==> src/rtl/lse_clut_share_pkg.sv <==
// Shared types and helpers for the time-shared log-sum-exp correction unit.
package lse_clut_share_pkg;

  localparam int LSE_FRAC_BITS = 10;
  localparam int LSE_IDX_FRAC  = 2;
  localparam int LSE_CORR_W    = LSE_FRAC_BITS + 1;
  // Operands travel the pipeline sign-extended to this width so the
  // entry type is independent of the instance WIDTH (WIDTH <= LSE_OPW).
  localparam int LSE_OPW       = 32;
  localparam int LSE_CHW       = 8;

  typedef logic [LSE_CORR_W-1:0] corr_t;

  typedef struct packed {
    logic                      valid;
    logic [LSE_CHW-1:0]        ch;
    logic signed [LSE_OPW-1:0] a;
    logic signed [LSE_OPW-1:0] b;
  } pipe_entry_t;

  // x + y clamped to 2^(w-1)-1. y is a non-negative correction and x is
  // a w-bit value, so the sum can only leave the range upwards.
  function automatic logic signed [LSE_OPW:0] sat_add(
    input logic signed [LSE_OPW:0] x,
    input logic signed [LSE_OPW:0] y,
    input int unsigned             w
  );
    logic signed [LSE_OPW+1:0] sum;
    logic signed [LSE_OPW+1:0] lim;
    sum = {x[LSE_OPW], x} + {y[LSE_OPW], y};
    lim = '0;
    lim[w-1] = 1'b1;
    lim = lim - {{(LSE_OPW+1){1'b0}}, 1'b1};
    if (sum > lim) return lim[LSE_OPW:0];
    return sum[LSE_OPW:0];
  endfunction

endpackage

==> src/rtl/lse_clut_share_unit_arb.sv <==
// Single-grant arbiter: round-robin from a rotating pointer, or fixed
// priority (lowest index) with the pointer frozen.
module lse_rr_arbiter #(
  parameter int NUM_CH = 4
) (
  input  logic              clk,
  input  logic              rst_n,
  input  logic              enable,
  input  logic              clear,
  input  logic              prio_mode,
  input  logic [NUM_CH-1:0] elig,
  output logic [NUM_CH-1:0] gnt
);

  localparam int PW = $clog2(NUM_CH);

  logic [PW-1:0] ptr_q, ptr_d;

  // Pick one eligible channel and advance the pointer past it in RR mode.
  always_comb begin
    logic found;
    int   j;
    gnt   = '0;
    ptr_d = ptr_q;
    found = 1'b0;
    j     = 0;
    if (enable && !clear) begin
      for (int k = 0; k < NUM_CH; k++) begin
        if (prio_mode) begin
          j = k;
        end else begin
          j = int'(ptr_q) + k;
          if (j >= NUM_CH) j = j - NUM_CH;
        end
        if (!found && elig[j]) begin
          found  = 1'b1;
          gnt[j] = 1'b1;
          if (!prio_mode) ptr_d = (j == NUM_CH - 1) ? '0 : PW'(j + 1);
        end
      end
    end
    if (clear) ptr_d = '0;
  end

  // Pointer register.
  always_ff @(posedge clk or negedge rst_n) begin
    if (!rst_n) ptr_q <= '0;
    else        ptr_q <= ptr_d;
  end

endmodule

==> src/rtl/lse_clut_share_unit.sv <==
// Shared LSE adder: result = max(a,b) + CLUT(|a-b|), one grant per cycle,
// fixed PIPE_STAGES latency, programmable correction table.
module lse_clut_share_unit
  import lse_clut_share_pkg::*;
#(
  parameter int NUM_CH      = 4,
  parameter int WIDTH       = 24,
  parameter int FRAC_BITS   = LSE_FRAC_BITS,
  parameter int CLUT_DEPTH  = 16,
  parameter int IDX_FRAC    = LSE_IDX_FRAC,
  parameter int CORR_W      = FRAC_BITS + 1,
  parameter int PIPE_STAGES = 2
) (
  input  logic                          clk,
  input  logic                          rst_n,
  input  logic                          enable,
  input  logic                          clear,
  input  logic                          prio_mode,
  input  logic [NUM_CH-1:0]             req_valid,
  output logic [NUM_CH-1:0]             req_ready,
  input  logic [NUM_CH*WIDTH-1:0]       req_a,
  input  logic [NUM_CH*WIDTH-1:0]       req_b,
  output logic [NUM_CH-1:0]             rsp_valid,
  output logic [NUM_CH*WIDTH-1:0]       rsp_result,
  input  logic                          cfg_we,
  input  logic [$clog2(CLUT_DEPTH)-1:0] cfg_addr,
  input  logic [CORR_W-1:0]             cfg_data,
  output logic [31:0]                   op_count,
  output logic [$clog2(NUM_CH+1)-1:0]   inflight,
  output logic                          busy
);

  localparam int AW = $clog2(CLUT_DEPTH);
  localparam int IW = $clog2(NUM_CH + 1);
  localparam int XW = LSE_OPW + 1;
  localparam int SH = FRAC_BITS - IDX_FRAC;

  logic [NUM_CH-1:0]     pend_q, pend_d, elig, gnt;
  logic [CORR_W-1:0]     clut_q [CLUT_DEPTH];
  logic [CORR_W-1:0]     clut_d [CLUT_DEPTH];
  pipe_entry_t           ent_p0_q, ent_p0_d;
  logic [31:0]           op_count_q, op_count_d;
  logic [IW-1:0]         inflight_q, inflight_d;
  logic                  hs, rsp_any, out_vld;
  logic [LSE_CHW-1:0]    out_ch;
  logic [WIDTH-1:0]      out_res, res_p0;
  logic signed [XW-1:0]  a_x, b_x, diff_x, mx_x, corr_x;
  logic [XW-1:0]         dist_x, idx_x;
  logic [CORR_W-1:0]     corr;

  // A channel that is answering this cycle may already be granted again.
  assign elig = req_valid & (~pend_q | rsp_valid);

  lse_rr_arbiter #(.NUM_CH(NUM_CH)) u_arb (
    .clk       (clk),
    .rst_n     (rst_n),
    .enable    (enable),
    .clear     (clear),
    .prio_mode (prio_mode),
    .elig      (elig),
    .gnt       (gnt)
  );

  assign req_ready = gnt;
  assign hs        = |gnt;
  assign rsp_any   = |rsp_valid;
  assign op_count  = op_count_q;
  assign inflight  = inflight_q;
  assign busy      = (inflight_q != '0);

  // Table write port; reads below see the registered contents.
  always_comb begin
    clut_d = clut_q;
    if (cfg_we) clut_d[cfg_addr] = cfg_data;
  end

  // Capture the granted request into stage p0.
  always_comb begin
    ent_p0_d       = ent_p0_q;
    ent_p0_d.valid = 1'b0;
    for (int i = 0; i < NUM_CH; i++) begin
      if (gnt[i]) begin
        ent_p0_d.valid = 1'b1;
        ent_p0_d.ch    = LSE_CHW'(i);
        ent_p0_d.a     = LSE_OPW'($signed(req_a[i*WIDTH +: WIDTH]));
        ent_p0_d.b     = LSE_OPW'($signed(req_b[i*WIDTH +: WIDTH]));
      end
    end
    if (clear) ent_p0_d.valid = 1'b0;
  end

  // Stage p0 -> p1: table lookup happens after the acceptance edge, so a
  // write on that same edge is seen and any later write is not.
  always_comb begin
    a_x    = XW'(ent_p0_q.a);
    b_x    = XW'(ent_p0_q.b);
    diff_x = a_x - b_x;
    dist_x = diff_x[XW-1] ? $unsigned(-diff_x) : $unsigned(diff_x);
    mx_x   = diff_x[XW-1] ? b_x : a_x;
    idx_x  = dist_x >> SH;
    corr   = (idx_x < XW'(CLUT_DEPTH)) ? clut_q[idx_x[AW-1:0]] : '0;
    corr_x = $signed({{(XW-CORR_W){1'b0}}, corr});
    res_p0 = WIDTH'(sat_add(mx_x, corr_x, WIDTH));
  end

  generate
    if (PIPE_STAGES == 1) begin : g_direct
      assign out_vld = ent_p0_q.valid;
      assign out_ch  = ent_p0_q.ch;
      assign out_res = res_p0;
    end else begin : g_tail
      localparam int TS = PIPE_STAGES - 1;
      logic [TS-1:0]      vld_q, vld_d;
      logic [LSE_CHW-1:0] ch_q  [TS];
      logic [LSE_CHW-1:0] ch_d  [TS];
      logic [WIDTH-1:0]   res_q [TS];
      logic [WIDTH-1:0]   res_d [TS];

      // Delay line carrying finished results to the response stage.
      always_comb begin
        vld_d[0] = ent_p0_q.valid;
        ch_d[0]  = ent_p0_q.ch;
        res_d[0] = res_p0;
        for (int s = 1; s < TS; s++) begin
          vld_d[s] = vld_q[s-1];
          ch_d[s]  = ch_q[s-1];
          res_d[s] = res_q[s-1];
        end
        if (clear) vld_d = '0;
      end

      // Delay-line registers.
      always_ff @(posedge clk or negedge rst_n) begin
        if (!rst_n) begin
          vld_q <= '0;
          for (int s = 0; s < TS; s++) begin
            ch_q[s]  <= '0;
            res_q[s] <= '0;
          end
        end else begin
          vld_q <= vld_d;
          ch_q  <= ch_d;
          res_q <= res_d;
        end
      end

      assign out_vld = vld_q[TS-1];
      assign out_ch  = ch_q[TS-1];
      assign out_res = res_q[TS-1];
    end
  endgenerate

  // Route the final stage to its channel; clear suppresses the pulse.
  always_comb begin
    logic hit;
    rsp_valid  = '0;
    rsp_result = '0;
    hit        = 1'b0;
    for (int i = 0; i < NUM_CH; i++) begin
      hit          = out_vld && !clear && (out_ch == LSE_CHW'(i));
      rsp_valid[i] = hit;
      if (hit) rsp_result[i*WIDTH +: WIDTH] = out_res;
    end
  end

  // Per-channel in-flight tracking and counters.
  always_comb begin
    pend_d     = (pend_q & ~rsp_valid) | gnt;
    op_count_d = hs ? op_count_q + 32'd1 : op_count_q;
    inflight_d = inflight_q;
    if (hs && !rsp_any)      inflight_d = inflight_q + IW'(1);
    else if (!hs && rsp_any) inflight_d = inflight_q - IW'(1);
    if (clear) begin
      pend_d     = '0;
      op_count_d = '0;
      inflight_d = '0;
    end
  end

  // State registers: control, stage p0 entry and correction table.
  always_ff @(posedge clk or negedge rst_n) begin
    if (!rst_n) begin
      pend_q     <= '0;
      op_count_q <= '0;
      inflight_q <= '0;
      ent_p0_q   <= '0;
      for (int k = 0; k < CLUT_DEPTH; k++) clut_q[k] <= '0;
    end else begin
      pend_q     <= pend_d;
      op_count_q <= op_count_d;
      inflight_q <= inflight_d;
      ent_p0_q   <= ent_p0_d;
      clut_q     <= clut_d;
    end
  end

endmodule

==> config.mk <==
export PLATFORM = ihp-sg13g2
export DESIGN_NAME = lse_clut_share_unit
export DESIGN_NICKNAME = d
export VERILOG_FILES = /design/src/rtl/lse_clut_share_pkg.sv /design/src/rtl/lse_clut_share_unit_arb.sv /design/src/rtl/lse_clut_share_unit.sv
export SDC_FILE = /design/constraint.sdc
export NUM_CORES = 1
export LEC_CHECK = 0
export ABC_CLOCK_PERIOD_IN_PS = 6900
export BUFFER_PORTS_ARGS = -buffer_cell sg13g2_buf_4
export CORE_MARGIN = 18
export CORE_UTILIZATION = 55
export CTS_CLUSTER_SIZE = 4
export DETAILED_ROUTE_END_ITERATION = 7
export PLACE_DENSITY = 0.79
export SYNTH_ARGS = -nofsm -noshare
export SYNTH_HDL_FRONTEND = slang
export SYNTH_SLANG_ARGS = --single-unit
export TNS_END_PERCENT = 5
==> constraint.sdc <==
create_clock -name clk -period 6.9 [get_ports clk]
set_input_delay 0.69 -clock clk [delete_from_list [all_inputs] [get_ports clk]]
set_output_delay 0.69 -clock clk [all_outputs]
set_load 0.02 [all_outputs]
==> Word level (Yosys, flattened, before mapping) <==
Index checks and enable logic that the tools add are counted.
{ "word_totals": {"ff_bits": 323, "out_inout_bits": 140, "wordCells": 197} }
{ "classes": {"eq_ne": 7, "n_addsub": 17, "n_lt_le_gt_ge": 17, "n_reduce_logical": 30, "bitwise": 11, "muxes": 88} }
{ "op_table": {"columns": ["operator", "count"], "rows": [
  ["$mux W32", 14],
  ["$mux W73", 4],
  ["$bwmux W176", 1],
  ["$mux W24", 6],
  ["$eq A32 B3 Y1 const B", 4],
  ["$ge A32 B1 Y1 const B", 4],
  ["$lt A32 B4 Y1 const B", 4],
  ["$ge A32 B4 Y1 const B", 3],
  ["$sub A32 B4 Y32 const B", 3],
  ["$mux W33", 2],
  ["$bmux W11 S4", 1],
  ["$demux W11 S4", 1],
  ["$mux W11", 4],
  ["$mux W4", 9],
  ["$add A33 B12 Y34", 1],
  ["$gt A34 B24 Y1 const B", 1],
  ["$neg A33 Y33", 1],
  ["$sub A32 B32 Y33", 1],
  ["$add A32 B1 Y32 const B", 1],
  ["$mux W2", 14],
  ["$lt A25 B5 Y1 const B", 1],
  ["$mux W1", 21],
  ["$or A4 B4 Y4", 5],
  ["$eq A8 B2 Y1 const B", 2],
  ["other kinds (23)", 62]
]} }

==> Longest topological paths before layout <==
Gate-level depths: netlist (run 1).
{ "logic_depth": {"word_depth": 28, "mapped_depth": 31, "ltp_nobuf": 20} }

==> Cells and area by module <==
From an unflattened synthesis (run 1), not the netlist that was laid out.
{ "unflattened": {"hier_cells": 2146, "area_unflattened_um2": 35078.4} }
{ "by_module_without_submodules": {"columns": ["module", "area_each_um2", "instances", "seq_area_each_um2", "cells_per_inst"], "rows": [
  ["lse_clut_share_unit", 34053.4, 1, 14353.7, 2050],
  ["lse_rr_arbiter", 1025.0, 1, 98.0, 96]
]} }

==> Worst setup path before layout (run 1) <==
OpenSTA, ideal clock, no wires.
{ "synth_timing": {"path_kind": "input-to-reg", "startpoint": "input clear", "endpoint": "register op_count_q[29] (netlist: op_count[29])", "arrival_ns": 3.735, "slack_ns": 3.048, "n_path_buf": 9, "cell_stages": 29, "required_time_ns": 6.783, "path_cell_list": "buf_8 > nand2b_1 > or3_1 > buf_2 > inv_2 > o21ai_1 > buf_2 > mux4_1 > buf_4 > inv_4 > a21o_1 > a22oi_1 > and3_2 > and4_2 > nor4_2 > and4_1 > buf_4 > and3_2 > buf_8 > and4_1 > buf_4 > nand4_1 > buf_4 > nor3_2 > and3_2 > buf_8 > nand3_1 > nor3_2 > a21o_1"} }
{ "synth_between": {"elab_chain_cells": 24, "elab_cells_between_ends": 47, "cone_classes": "mux: 27; bitwise: 5; reduce/logical: 15"} }
{ "synth_lines": {"columns": ["element", "line_no", "text"], "rows": [
  ["from (decl)", "lse_clut_share_unit.sv:17", "input logic clear,"],
  ["$logic_not A1 Y1", "lse_clut_share_unit_arb.sv:27, lse_clut_share_unit.sv:160", null],
  ["$logic_and A1 B1 Y1 (2 in a row)", "lse_clut_share_unit.sv:160", "hit = out_vld && !clear && (out_ch == LSE_CHW'(i));"],
  ["$or A4 B4 Y4", "lse_clut_share_unit.sv:52", "assign elig = req_valid & (~pend_q | rsp_valid);"],
  ["$and A4 B4 Y4", "lse_clut_share_unit.sv:52", null],
  ["$bmux W1 S2", "lse_clut_share_unit_arb.sv:35", "if (!found && elig[j]) begin"],
  ["$mux W1 (implied by the code) (2 in a row)", "lse_clut_share_unit_arb.sv:35", null],
  ["$mux W1", "lse_clut_share_unit_arb.sv:35", null],
  ["$mux W1", "lse_clut_share_unit_arb.sv:27", "if (enable && !clear) begin"],
  ["[... 6 more ...]", null, null],
  ["$mux W1", "lse_clut_share_unit_arb.sv:35", null],
  ["$mux W1", "lse_clut_share_unit_arb.sv:27", null],
  ["$logic_not A1 Y1", "lse_clut_share_unit_arb.sv:35", null],
  ["$logic_and A1 B1 Y1", "lse_clut_share_unit_arb.sv:35", null],
  ["$mux W4", "lse_clut_share_unit_arb.sv:35", null],
  ["$mux W4", "lse_clut_share_unit_arb.sv:27", null],
  ["$reduce_or A4 Y1", "lse_clut_share_unit.sv:65", "assign hs = |gnt;"],
  ["$reduce_bool A2 Y1 (no line)", null, null],
  ["to (signal assigned)", "lse_clut_share_unit.sv:190", "op_count_q <= op_count_d;"],
  ["to (decl)", "lse_clut_share_unit.sv:42", "logic [31:0] op_count_q, op_count_d;"]
]} }
Several ways; a longest one is shown, not always the timed one. The select of a mux whose other input is x is not followed.
A chain may end at the register's enable or synchronous reset.

==> results.sh, run 1 <==
export IMPL_grt_pass1_wl_um=124000
export IMPL_holdPathEnd="g_tail.ch_q[1]$_DFF_PN0_"
export IMPL_first_global_vias=16400
export IMPL_die_w_um=283
export IMPL_syn_nets=2190
export IMPL_synth_top_area_share_pct=43.0
export IMPL_pin_count=357
export IMPL_r2r_slack_ns=1.61
export IMPL_drv_slew=0
export IMPL_vias=16400
export IMPL_syn2layout_area_growth_pct=25.2
export IMPL_routed_via_density=6.88
export IMPL_avgSynthCellArea_um2=17.0
export IMPL_io_buffers=356
export IMPL_setup_viol=0
export IMPL_top_layer="Metal5"
export IMPL_antenna_found_initial=0
export IMPL_drive_gt1_share_pct=20.8
export IMPL_root_buffer="buf_8"
export IMPL_synthDistinctLibCells=46
export IMPL_gr_total_overflow=0
export IMPL_grt_setup_unrepaired="no"
export IMPL_violations="fanout limit"
export IMPL_final_fill_count=2606
export IMPL_die_h_um=283
export IMPL_wl_metal3_um=34000
export IMPL_cts_tree="built"
export IMPL_regToRegEndpoint="g_tail.res_q[3]$_DFF_PN0_"
export IMPL_seq_area_frac_synth_pct=43.0
export IMPL_start_util_pct=55.5
export IMPL_synth_warnings=1
export IMPL_cp_max_fo=8
export IMPL_postCtsSetupRepairBufs=0
export IMPL_postCtsHoldBufs=0
export IMPL_netlist_top_cells_area="dfrbpq_1 (43%), mux2_1 (11%), mux4_1 (6.1%)"
export IMPL_relSlewSlack_pct=71.4
export IMPL_cts_clk_slew_worst_paths_ns=0.02
export IMPL_wl_metal2_um=44300
export IMPL_multiInputGateArea_mm2=0.0164
export IMPL_ctsResizeCount=0
export IMPL_finalHoldViolations=0
export IMPL_cp_top_family="compound AO/OA/AOI/OAI gates"
export IMPL_avgRoutedWirePerCell_um=34.6
export IMPL_finish_utilization_pct=69.5
export IMPL_crit_arrival_ns=5.56
export IMPL_critPathCaptureType="register"
export IMPL_hold_depth=0
export IMPL_slowest_stage="xnor2_1"
export IMPL_syn_area_mm2=0.0336
export IMPL_grt_max_degree=17
export IMPL_seq_area_mm2=0.0145
export IMPL_max_cap_viol_count=0
export IMPL_clk_latency_ns=0.40
export IMPL_place_congestion=0.567
export IMPL_critPathRequiredTime_ns=7.17
export IMPL_max_vdd_ir_drop_uv=8180
export IMPL_crit_chain="nor2b_1 -> a221oi_1 -> a221oi_1 -> or2_1 -> a221oi_1 -> o21ai_1 -> a21oi_2 -> xnor2_1 -> buf_1 -> buf_2 -> mux4_1 -> mux4_1 -> nand2_1 -> nand2_2 -> nor4_2 -> nand3_1 -> a21o_2 -> a221oi_1 -> o21ai_1 -> buf_1 -> buf_1 -> nand2_1"
export IMPL_drtAntennaViolNets=0
export IMPL_worst_path_most_repeated_cell="a221oi_1"
export IMPL_p_leak_nw=1560
export IMPL_grt_usage_pct=13.2
export IMPL_period_minus_slack_ns=5.29
export IMPL_finClkSkew_ns=0.0105
export IMPL_yosysTopAreaCell="dfrbpq_1"
export IMPL_hp_class="register to register"
export IMPL_wl_metal4_um=3880
export IMPL_r2r_start="a_x[3]$_DFFE_PN0P_"
export IMPL_tightest_slew_ns=0.716
export IMPL_ys_ff_latch=295
export IMPL_crit_type="register to register"
export IMPL_p_per_area_mw_per_mm2=255
export IMPL_drv_fanout=1
export IMPL_start_kind="register"
export IMPL_rows=65
export IMPL_drt_iter0_drc=1231
export IMPL_place_inst=2279
export IMPL_cts_path_max_buffers=3
export IMPL_numCtsBuffers=91
export IMPL_hold_path_startpoint="g_tail.ch_d[1]$_DFFE_PN0P_"
export IMPL_tap_cells=0
export IMPL_htree_levels=4
export IMPL_critPathBufInv=4
export IMPL_max_freq_ghz=0.189
export IMPL_n_antenna_cell=0
export IMPL_status="finished with violations"
export IMPL_reg2regPathDepth=22
export IMPL_fp_coreArea_mm2=0.0606
export IMPL_ys_flop_type="dfrbpq_1"
export IMPL_cts_sinks=295
export IMPL_wl_um=82200
export IMPL_dp_hpwl_um=63100
export IMPL_final_nets=2589
export IMPL_drc=0
export IMPL_fin_crit_sh_pct=76.6
export IMPL_firstDrtPassIters=5
export IMPL_max_stage_delay_ns=0.47
export IMPL_setup_tns_ns=0
export IMPL_synth_cells=1973
export IMPL_die_area_mm2=0.0803
export IMPL_layout_cells_non_filler=2377
## worst register-to-register path, stage delays in order, from the launching register on
cell and delay (ns):
dfrbpq_1 0.23, nor2b_1 0.17, a221oi_1 0.07, a221oi_1 0.37, or2_1 0.15, a221oi_1 0.13, o21ai_1 0.35, a21oi_2 0.10
xnor2_1 0.47, buf_1 0.39, buf_2 0.28, mux4_1 0.27, mux4_1 0.27, nand2_1 0.11, nand2_2 0.09, nor4_2 0.17
nand3_1 0.18, a21o_2 0.22, a221oi_1 0.46, o21ai_1 0.29, buf_1 0.17, buf_1 0.15, nand2_1 0.06
## synth_stat cells (all sizes together) (17+ instances only)
library cell  count
nand3            43
mux2            198
a221oi           17
and2            127
or2              20
a22oi            58
nor2b            28
buf             227
nor3             37
nand2           201
a21o             24
xor2             30
dfrbpq          295
a21oi            89
nand2b           49
inv              79
nor2            116
mux4             54
nand4            45
o21ai           135
xnor2            51
## sequential cells by signal, summed over array words and instances, names as in the netlist
register      flops
a_x              24
b_x              24
clut_q          176
ent_p0_q          1
g_tail.ch_d       2
g_tail.ch_q       2
g_tail.res_q     24
g_tail.vld_q      1
inflight          3
op_count         32
pend_q            4
u_arb.ptr_q       2
## routing by layer
| metal | vias up | track usage [%] |
|---|---|---|
| Metal5 | - | 0 |
| Metal4 | 6 | 0.522 |
| Metal3 | 617 | 19.4 |
| Metal2 | 7855 | 34.6 |
| Metal1 | 7877 | - |
## cell type report
cell class                      count  share of cell area, %
Inverter                           79                   1.05
Clock buffer                       97                   10.4
Timing Repair Buffer              533                   15.3
Clock inverter                      1                 0.0129
Multi-Input combinational cell   1372                   38.9
Sequential cell                   295                   34.3
## kinds of logic after synthesis
group / after synthesis / share of synthesized area [%]
XOR/XNOR: 81 / 3.50
AND/OR/NAND/NOR: 716 / 18.7
AO/OA/AOI/OAI: 323 / 9.64
buffers and inverters: 306 / 8.35
multiplexers: 252 / 16.8
flip-flops: 295 / 43.0
## worst max path at each step
stage	startpoint	to	slack, ns	cells after the start
5_1_grt	a_x[3]$_DFFE_PN0P_	g_tail.res_q[3]$_DFF_PN0_	1.29	22
6_report	a_x[3]$_DFFE_PN0P_	g_tail.res_q[3]$_DFF_PN0_	1.61	22
3_5_place_dp	a_x[3]$_DFFE_PN0P_	g_tail.res_q[3]$_DFF_PN0_	1.76	22
3_3_place_gp	a_x[3]$_DFFE_PN0P_	g_tail.res_q[0]$_DFF_PN0_	2.11	22
2_1_floorplan	clear	op_count[29]$_DFFE_PN0P_	3.05	29
4_1_cts	a_x[3]$_DFFE_PN0P_	g_tail.res_q[3]$_DFF_PN0_	1.73	22
## report_power, final
group	total (mW)	internal, mW	switching, mW
Combinational	4.85	2.48	2.37
Sequential	3.12	2.87	0.252
Clock	2.76	2.02	0.734
## stage by stage
step | hold WS, ns | power [mW] | instance area [um^2] | setup slack, ns
after global routing | 0.207 | 11.2 | 42100 | 1.29
final | 0.202 | 10.7 | 42100 | 1.61
after detailed placement | 0.196 | 7.84 | 37700 | 1.76
after CTS | 0.204 | 10.7 | 42100 | 1.73
after global placement | 0.194 | 7.71 | 37700 | 2.11
after floorplan | 0.193 | 7.30 | 33600 | 3.05
## cell usage in the layout (no fill, tap or decap), types with 4 or more instances in the layout
| cell type | instances |
|---|---|
| o21ai_1 | 135 |
| nor2_1 | 111 |
| dfrbpq_1 | 295 |
| xor2_1 | 30 |
| nor2_2 | 5 |
| inv_1 | 75 |
| mux4_1 | 54 |
| mux2_1 | 197 |
| buf_1 | 175 |
| or2_1 | 19 |
| xnor2_1 | 51 |
| nand2b_1 | 48 |
| buf_4 | 356 |
| nand2_2 | 4 |
| nand4_1 | 45 |
| nand2_1 | 197 |
| nor4_1 | 12 |
| nor3_2 | 6 |
| a22oi_1 | 58 |
| nor3_1 | 31 |
| a21o_1 | 23 |
| nand3b_1 | 8 |
| and4_1 | 9 |
| and3_1 | 8 |
| a21oi_2 | 5 |
| and2_1 | 126 |
| a221oi_1 | 17 |
| nand3_1 | 43 |
| a21oi_1 | 84 |
| inv_2 | 4 |
| nor2b_1 | 26 |
| or3_1 | 4 |
| buf_16 | 96 |
Power figures use the tool's default switching activity.
==> run 2: changes to the inputs <==
- ABC_CLOCK_PERIOD_IN_PS: 6900 -> 5100
- clock period: 6.9 -> 5.1 ns (I/O delays scaled with it)
==> run 2 against run 1 <==
The flow still finishes with violations (fanout limit). Combinational power grew 37%. Cell area increased by 0.28%. Core utilization is 0.20 points higher. Total power up 36%. Critical endpoint is now g_tail.res_q[10]$_DFF_PN0_. Highest routed layer unchanged. Register-to-register slack got worse by 1.2 ns. Clock-buffer cell count did not move. Global-route usage is 0.25 points higher. Routed wire length up 2.5%. Clock skew decreased by 0.00056 ns.
==> results.sh, run 2 (synthesis gave the netlist of run 1 again) <==
export IMPL_crit_type="register to register"
export IMPL_placed_cell_area_mm2=0.0378
export IMPL_finClkSkew_ns=0.00994
export IMPL_internal_power_mw=10.0
export IMPL_grt_pass1_wl_um=125000
export IMPL_reg2regPathDepth=22
export IMPL_drive_gt1_share_pct=20.9
export IMPL_finish_utilization_pct=69.7
export IMPL_layout_cells_non_filler=2388
export IMPL_comb_power_share_pct=45.4
export IMPL_p_seq_share_pct=29.0
export IMPL_startpoint="a_x[2]$_DFFE_PN0P_"
export IMPL_p_sw_mw=4.60
export IMPL_rows=65
export IMPL_p_per_area_mw_per_mm2=347
export IMPL_start_util_pct=55.5
export IMPL_hold_path_startpoint="g_tail.ch_d[1]$_DFFE_PN0P_"
export IMPL_r2r_start="a_x[2]$_DFFE_PN0P_"
export IMPL_wl_metal3_um=34700
export IMPL_place_inst=2287
export IMPL_grt_setup_unrepaired="no"
export IMPL_hp_class="register to register"
export IMPL_setup_tns_ns=0
export IMPL_critPathCaptureType="register"
export IMPL_dp_hpwl_um=63900
export IMPL_drtAntennaViolNets=0
export IMPL_p_leak_nw=1550
export IMPL_die_h_um=283
export IMPL_io_buffers=356
export IMPL_drc=0
export IMPL_drv_fanout=1
export IMPL_n_antenna_cell=0
export IMPL_power_frac_clock_pct=25.6
export IMPL_drt_iter0_drc=1429
export IMPL_top_layer="Metal5"
export IMPL_cp_max_fo=8
export IMPL_die_w_um=283
export IMPL_tap_cells=0
export IMPL_gr_total_overflow=0
export IMPL_violations="fanout limit"
export IMPL_fin_crit_sh_pct=92.3
export IMPL_grt_usage_pct=13.5
export IMPL_mostFrequentLayoutCells="buf_4 (359), dfrbpq_1 (295), nand2_1 (197), mux2_1 (197), buf_1 (181)"
export IMPL_cts_sinks=295
export IMPL_syn2layout_area_growth_pct=25.6
export IMPL_max_cap_viol_count=0
export IMPL_postCtsHoldBufs=0
export IMPL_relSlewSlack_pct=73.2
export IMPL_fp_coreArea_mm2=0.0606
export IMPL_cts_tree="built"
export IMPL_routed_via_density=6.87
export IMPL_final_nets=2600
export IMPL_final_common_cell="buf_4"
export IMPL_critPathRequiredTime_ns=5.37
export IMPL_firstDrtPassIters=5
export IMPL_hold_depth=0
export IMPL_max_freq_ghz=0.212
export IMPL_first_global_vias=16300
export IMPL_cts_path_max_buffers=3
export IMPL_cts_clk_slew_worst_paths_ns=0.02
export IMPL_design_area_mm2=0.0422
export IMPL_seq_area_mm2=0.0145
export IMPL_crit_arrival_ns=4.98
export IMPL_wl_um=84200
export IMPL_final_fill_count=2595
export IMPL_tightest_slew_ns=0.673
export IMPL_wl_metal2_um=45100
export IMPL_start_kind="register"
export IMPL_fin_hold_ws_ns=0.207
export IMPL_avgRoutedWirePerCell_um=35.3
export IMPL_vias=16400
export IMPL_grt_max_degree=17
export IMPL_root_buffer="buf_8"
export IMPL_setup_viol=0
export IMPL_wl_metal4_um=4370
export IMPL_regMostFlops="clut_q"
export IMPL_antenna_found_initial=0
export IMPL_numCtsBuffers=91
export IMPL_place_congestion=0.564
export IMPL_htree_levels=4
export IMPL_clk_latency_ns=0.40
export IMPL_die_area_mm2=0.0803
export IMPL_finalHoldViolations=0
export IMPL_swShare_pct=31.4
export IMPL_period_minus_slack_ns=4.71
export IMPL_multiInputGateArea_mm2=0.0164
export IMPL_status="finished with violations"
export IMPL_largest_register_ff_count=176
export IMPL_pin_count=357
export IMPL_max_vdd_ir_drop_uv=10000
export IMPL_drv_slew=0
==> run 2: repair_timing <==
action | 4_1_cts | 5_1_grt
resized for setup | 0 | 0
endpoints found under the setup margin | 0 | 8
setup buffers | 0 | 3
==> run 2: path summary, 6_finish.rpt <==
check / slack [ns] / to
setup / recovery: 0.39 / g_tail.res_q[10]$_DFF_PN0_
hold / removal: 0.21 / g_tail.ch_q[1]$_DFF_PN0_
setup reg to reg: 0.39 / g_tail.res_q[10]$_DFF_PN0_
hold reg to reg: 0.21 / g_tail.ch_q[1]$_DFF_PN0_
max in group asynchronous: 3.32 / clut_q[162]$_DFFE_PN0P_
min in group asynchronous: 0.32 / clut_q[40]$_DFFE_PN0P_
==> run 2: metal layers <==
| layer | up-vias | GRT usage (%) |
|---|---|---|
| Metal5 | - | 0 |
| Metal4 | 12 | 0.646 |
| Metal3 | 605 | 19.6 |
| Metal2 | 7886 | 35.4 |
| Metal1 | 7900 | - |
==> run 2: stage by stage <==
stage               setup slack, ns  total power [mW]
finish                        0.392              14.6
global route                 0.0810              15.2
CTS                           0.376              14.5
detailed placement            0.444              10.7
global placement              0.658              10.5
floorplan                      1.43              9.88
==> run 2: layout make-up <==
| type | instances | area share (%) |
|---|---|---|
| Multi-Input combinational cell | 1372 | 38.8 |
| Clock buffer | 97 | 10.4 |
| Sequential cell | 295 | 34.2 |
| Clock inverter | 1 | 0.0129 |
| Inverter | 79 | 1.05 |
| Timing Repair Buffer | 544 | 15.6 |
==> run 2: worst max-delay path: stages (launching register included) <==
cell and delay [ns]:
dfrbpq_1 0.21, nand2b_1 0.17, o21ai_1 0.13, a221oi_1 0.19, or2_1 0.15, a221oi_1 0.20
o21ai_1 0.21, a21oi_2 0.12, xnor2_1 0.46, buf_4 0.30, buf_2 0.21, mux4_1 0.23
mux4_1 0.21, or2_1 0.13, nand2_2 0.07, nor4_2 0.14, nand3_1 0.19, a21o_2 0.22
a221oi_1 0.41, o21ai_1 0.25, buf_1 0.17, buf_1 0.15, nand2_1 0.06
==> run 2: power groups by stage <==
stage	registers, mW	logic (mW)	clock network (mW)
floorplan	4.03	5.85	0
global placement	4.23	6.25	0
detailed placement	4.24	6.43	0
CTS	4.24	6.57	3.73
global route	4.30	7.08	3.83
finish	4.25	6.65	3.74
==> run 3: changes to the inputs <==
- ABC_AREA: not set -> 1
- CORE_UTILIZATION: 55 -> 50
- PLACE_DENSITY: 0.79 -> 0.74
==> run 3 against run 2 <==
The run still ends with fanout limit unresolved. Via count up 7.0%. Synthesized area fell by 6.4%. Global-route usage fell by 1.2 points. Cell area is 2.9% lower.
==> results.sh, run 3 <==
export IMPL_finClkSkew_ns=0.00586
export IMPL_wl_um=80100
export IMPL_mostFrequentLayoutCells="buf_4 (356), nand2_1 (345), o21ai_1 (311)"
export IMPL_avgRoutedWirePerCell_um=28.9
export IMPL_synth_top_area_share_pct=45.9
export IMPL_violations="fanout limit"
export IMPL_gr_total_overflow=0
export IMPL_largest_register_ff_count=176
export IMPL_design_area_mm2=0.0410
export IMPL_cts_sinks=295
export IMPL_dp_hpwl_um=63600
export IMPL_first_global_vias=17200
export IMPL_io_buffers=356
export IMPL_root_buffer="buf_8"
export IMPL_final_common_cell="buf_4"
export IMPL_synth_cells=2237
export IMPL_setup_tns_ns=0
export IMPL_rows=66
export IMPL_netlist_top_cells_area="dfrbpq_1 (46%), o21ai_1 (9.0%), nand2_1 (8.0%)"
export IMPL_status="finished with violations"
export IMPL_synthDistinctLibCells=38
export IMPL_drv_fanout=1
export IMPL_synth_top_cells_by_count="nand2_1 (346), o21ai_1 (311), dfrbpq_1 (295), nor2_1 (251), inv_1 (197)"
export IMPL_fp_coreArea_mm2=0.0625
export IMPL_worst_path_most_repeated_cell="nand2_2"
export IMPL_die_h_um=287
export IMPL_period_minus_slack_ns=4.67
export IMPL_crit_arrival_ns=4.94
export IMPL_regMostFlops="clut_q"
export IMPL_final_nets=2986
export IMPL_grt_max_degree=17
export IMPL_critPathBufInv=10
export IMPL_syn_nets=2454
export IMPL_ys_ff_latch=295
export IMPL_max_freq_ghz=0.214
export IMPL_grt_usage_pct=12.3
export IMPL_use_metal4_pct=0.345
export IMPL_tightest_slew_ns=0.363
export IMPL_slowest_stage="nand4_1"
export IMPL_routed_via_density=6.33
export IMPL_start_kind="register"
export IMPL_critPathCaptureType="register"
export IMPL_setup_viol=0
export IMPL_relSlewSlack_pct=85.5
export IMPL_die_area_mm2=0.0823
export IMPL_max_cap_viol_count=0
export IMPL_drc=0
export IMPL_htree_levels=4
export IMPL_seq_area_frac_synth_pct=45.9
export IMPL_finalHoldViolations=0
export IMPL_cts_tree="built"
export IMPL_placed_cell_area_mm2=0.0366
export IMPL_hold_path_startpoint="g_tail.ch_d[1]$_DFFE_PN0P_"
export IMPL_antenna_found_initial=0
export IMPL_yosysMostFrequentCell="nand2_1"
export IMPL_hp_class="register to register"
export IMPL_yosysTopAreaCell="dfrbpq_1"
export IMPL_fin_crit_sh_pct=91.5
export IMPL_startpoint="a_x[1]$_DFFE_PN0P_"
export IMPL_synth_warnings=1
export IMPL_drive_gt1_share_pct=22.0
export IMPL_top_usage_layer="Metal2"
export IMPL_postCtsHoldBufs=0
export IMPL_use_metal2_pct=30.8
export IMPL_start_util_pct=50.4
export IMPL_crit_type="register to register"
export IMPL_cp_max_fo=8
export IMPL_ys_flop_type="dfrbpq_1"
export IMPL_syn_area_mm2=0.0315
export IMPL_n_antenna_cell=0
export IMPL_pin_count=357
export IMPL_grtUsagemetal3_pct=19.2
export IMPL_avgSynthCellArea_um2=14.1
export IMPL_tap_cells=0
export IMPL_clk_latency_ns=0.40
export IMPL_max_stage_delay_ns=0.22
export IMPL_r2r_start="a_x[1]$_DFFE_PN0P_"
export IMPL_critPathRequiredTime_ns=5.38
export IMPL_vias=17600
export IMPL_drtAntennaViolNets=0
export IMPL_firstDrtPassIters=5
export IMPL_die_w_um=287
export IMPL_drv_slew=0
export IMPL_drt_iter0_drc=1217
export IMPL_cts_clk_slew_worst_paths_ns=0.02
export IMPL_cp_top_family="simple AND/OR/NAND/NOR gates"
export IMPL_syn2layout_area_growth_pct=30.3
export IMPL_numCtsBuffers=91
export IMPL_cts_path_max_buffers=3
export IMPL_grt_pass1_wl_um=120000
export IMPL_place_congestion=0.557
export IMPL_grt_setup_unrepaired="no"
run 3: per-layer routing:
metal   vias to the layer above  share of wire (%)  wire (um)
Metal3                      588                 43      34700
Metal1                     8655                  -          -
Metal4                       10                4.5       3610
Metal5                        -               0.11         91
Metal2                     8302                 52      41600
run 3: cell type report:
type,instances,area (um^2)
clock inverters,1,5.44
multi-input cells,1572,14000
flip-flops and latches,295,14500
fillers,3052,21500
inverters,223,1310
repair buffers,586,6880
clock buffers,97,4380
run 3: metrics by stage:
| step | utilization (%) | cells | worst slack (ns) | hold WS (ns) |
|---|---|---|---|---|
| detailed placement | 58.5 | 2670 | 0.275 | 0.208 |
| global route | 65.6 | 2774 | 0.00331 | 0.222 |
| global placement | 58.5 | 2670 | 0.463 | 0.203 |
| floorplan | - | 2237 | 1.42 | 0.193 |
| finish | 65.6 | 2774 | 0.432 | 0.212 |
| CTS | 65.5 | 2768 | 0.242 | 0.214 |
run 3: cell families after synthesis:
group / after synthesis / share of synthesized area (%)
flops: 295 / 45.9
xor+xnor: 36 / 1.66
simple gates: 996 / 26.3
mux: 3 / 0.173
buf+inv: 370 / 9.71
compound gates: 537 / 16.2
run 3: timing repair:
item | in CTS | in global routing
setup endpoints to repair | 0 | 15
setup buffers | 0 | 6
gates resized for setup | 0 | 2
run 3: worst paths after layout:
kind	cells after the start	end	slack, ns
min in group asynchronous	1	inflight[2]$_DFFE_PN0P_	0.35
min reg2reg	0	g_tail.ch_q[1]$_DFF_PN0_	0.21
max reg2reg	48	g_tail.res_q[10]$_DFF_PN0_	0.43
max in group asynchronous	7	clut_q[59]$_DFFE_PN0P_	3.31
max	48	g_tail.res_q[10]$_DFF_PN0_	0.43
min	0	g_tail.ch_q[1]$_DFF_PN0_	0.21
Power of run 3 is not shown: default switching activity piles up to over one toggle a cycle in this logic, so the estimate is an artifact.
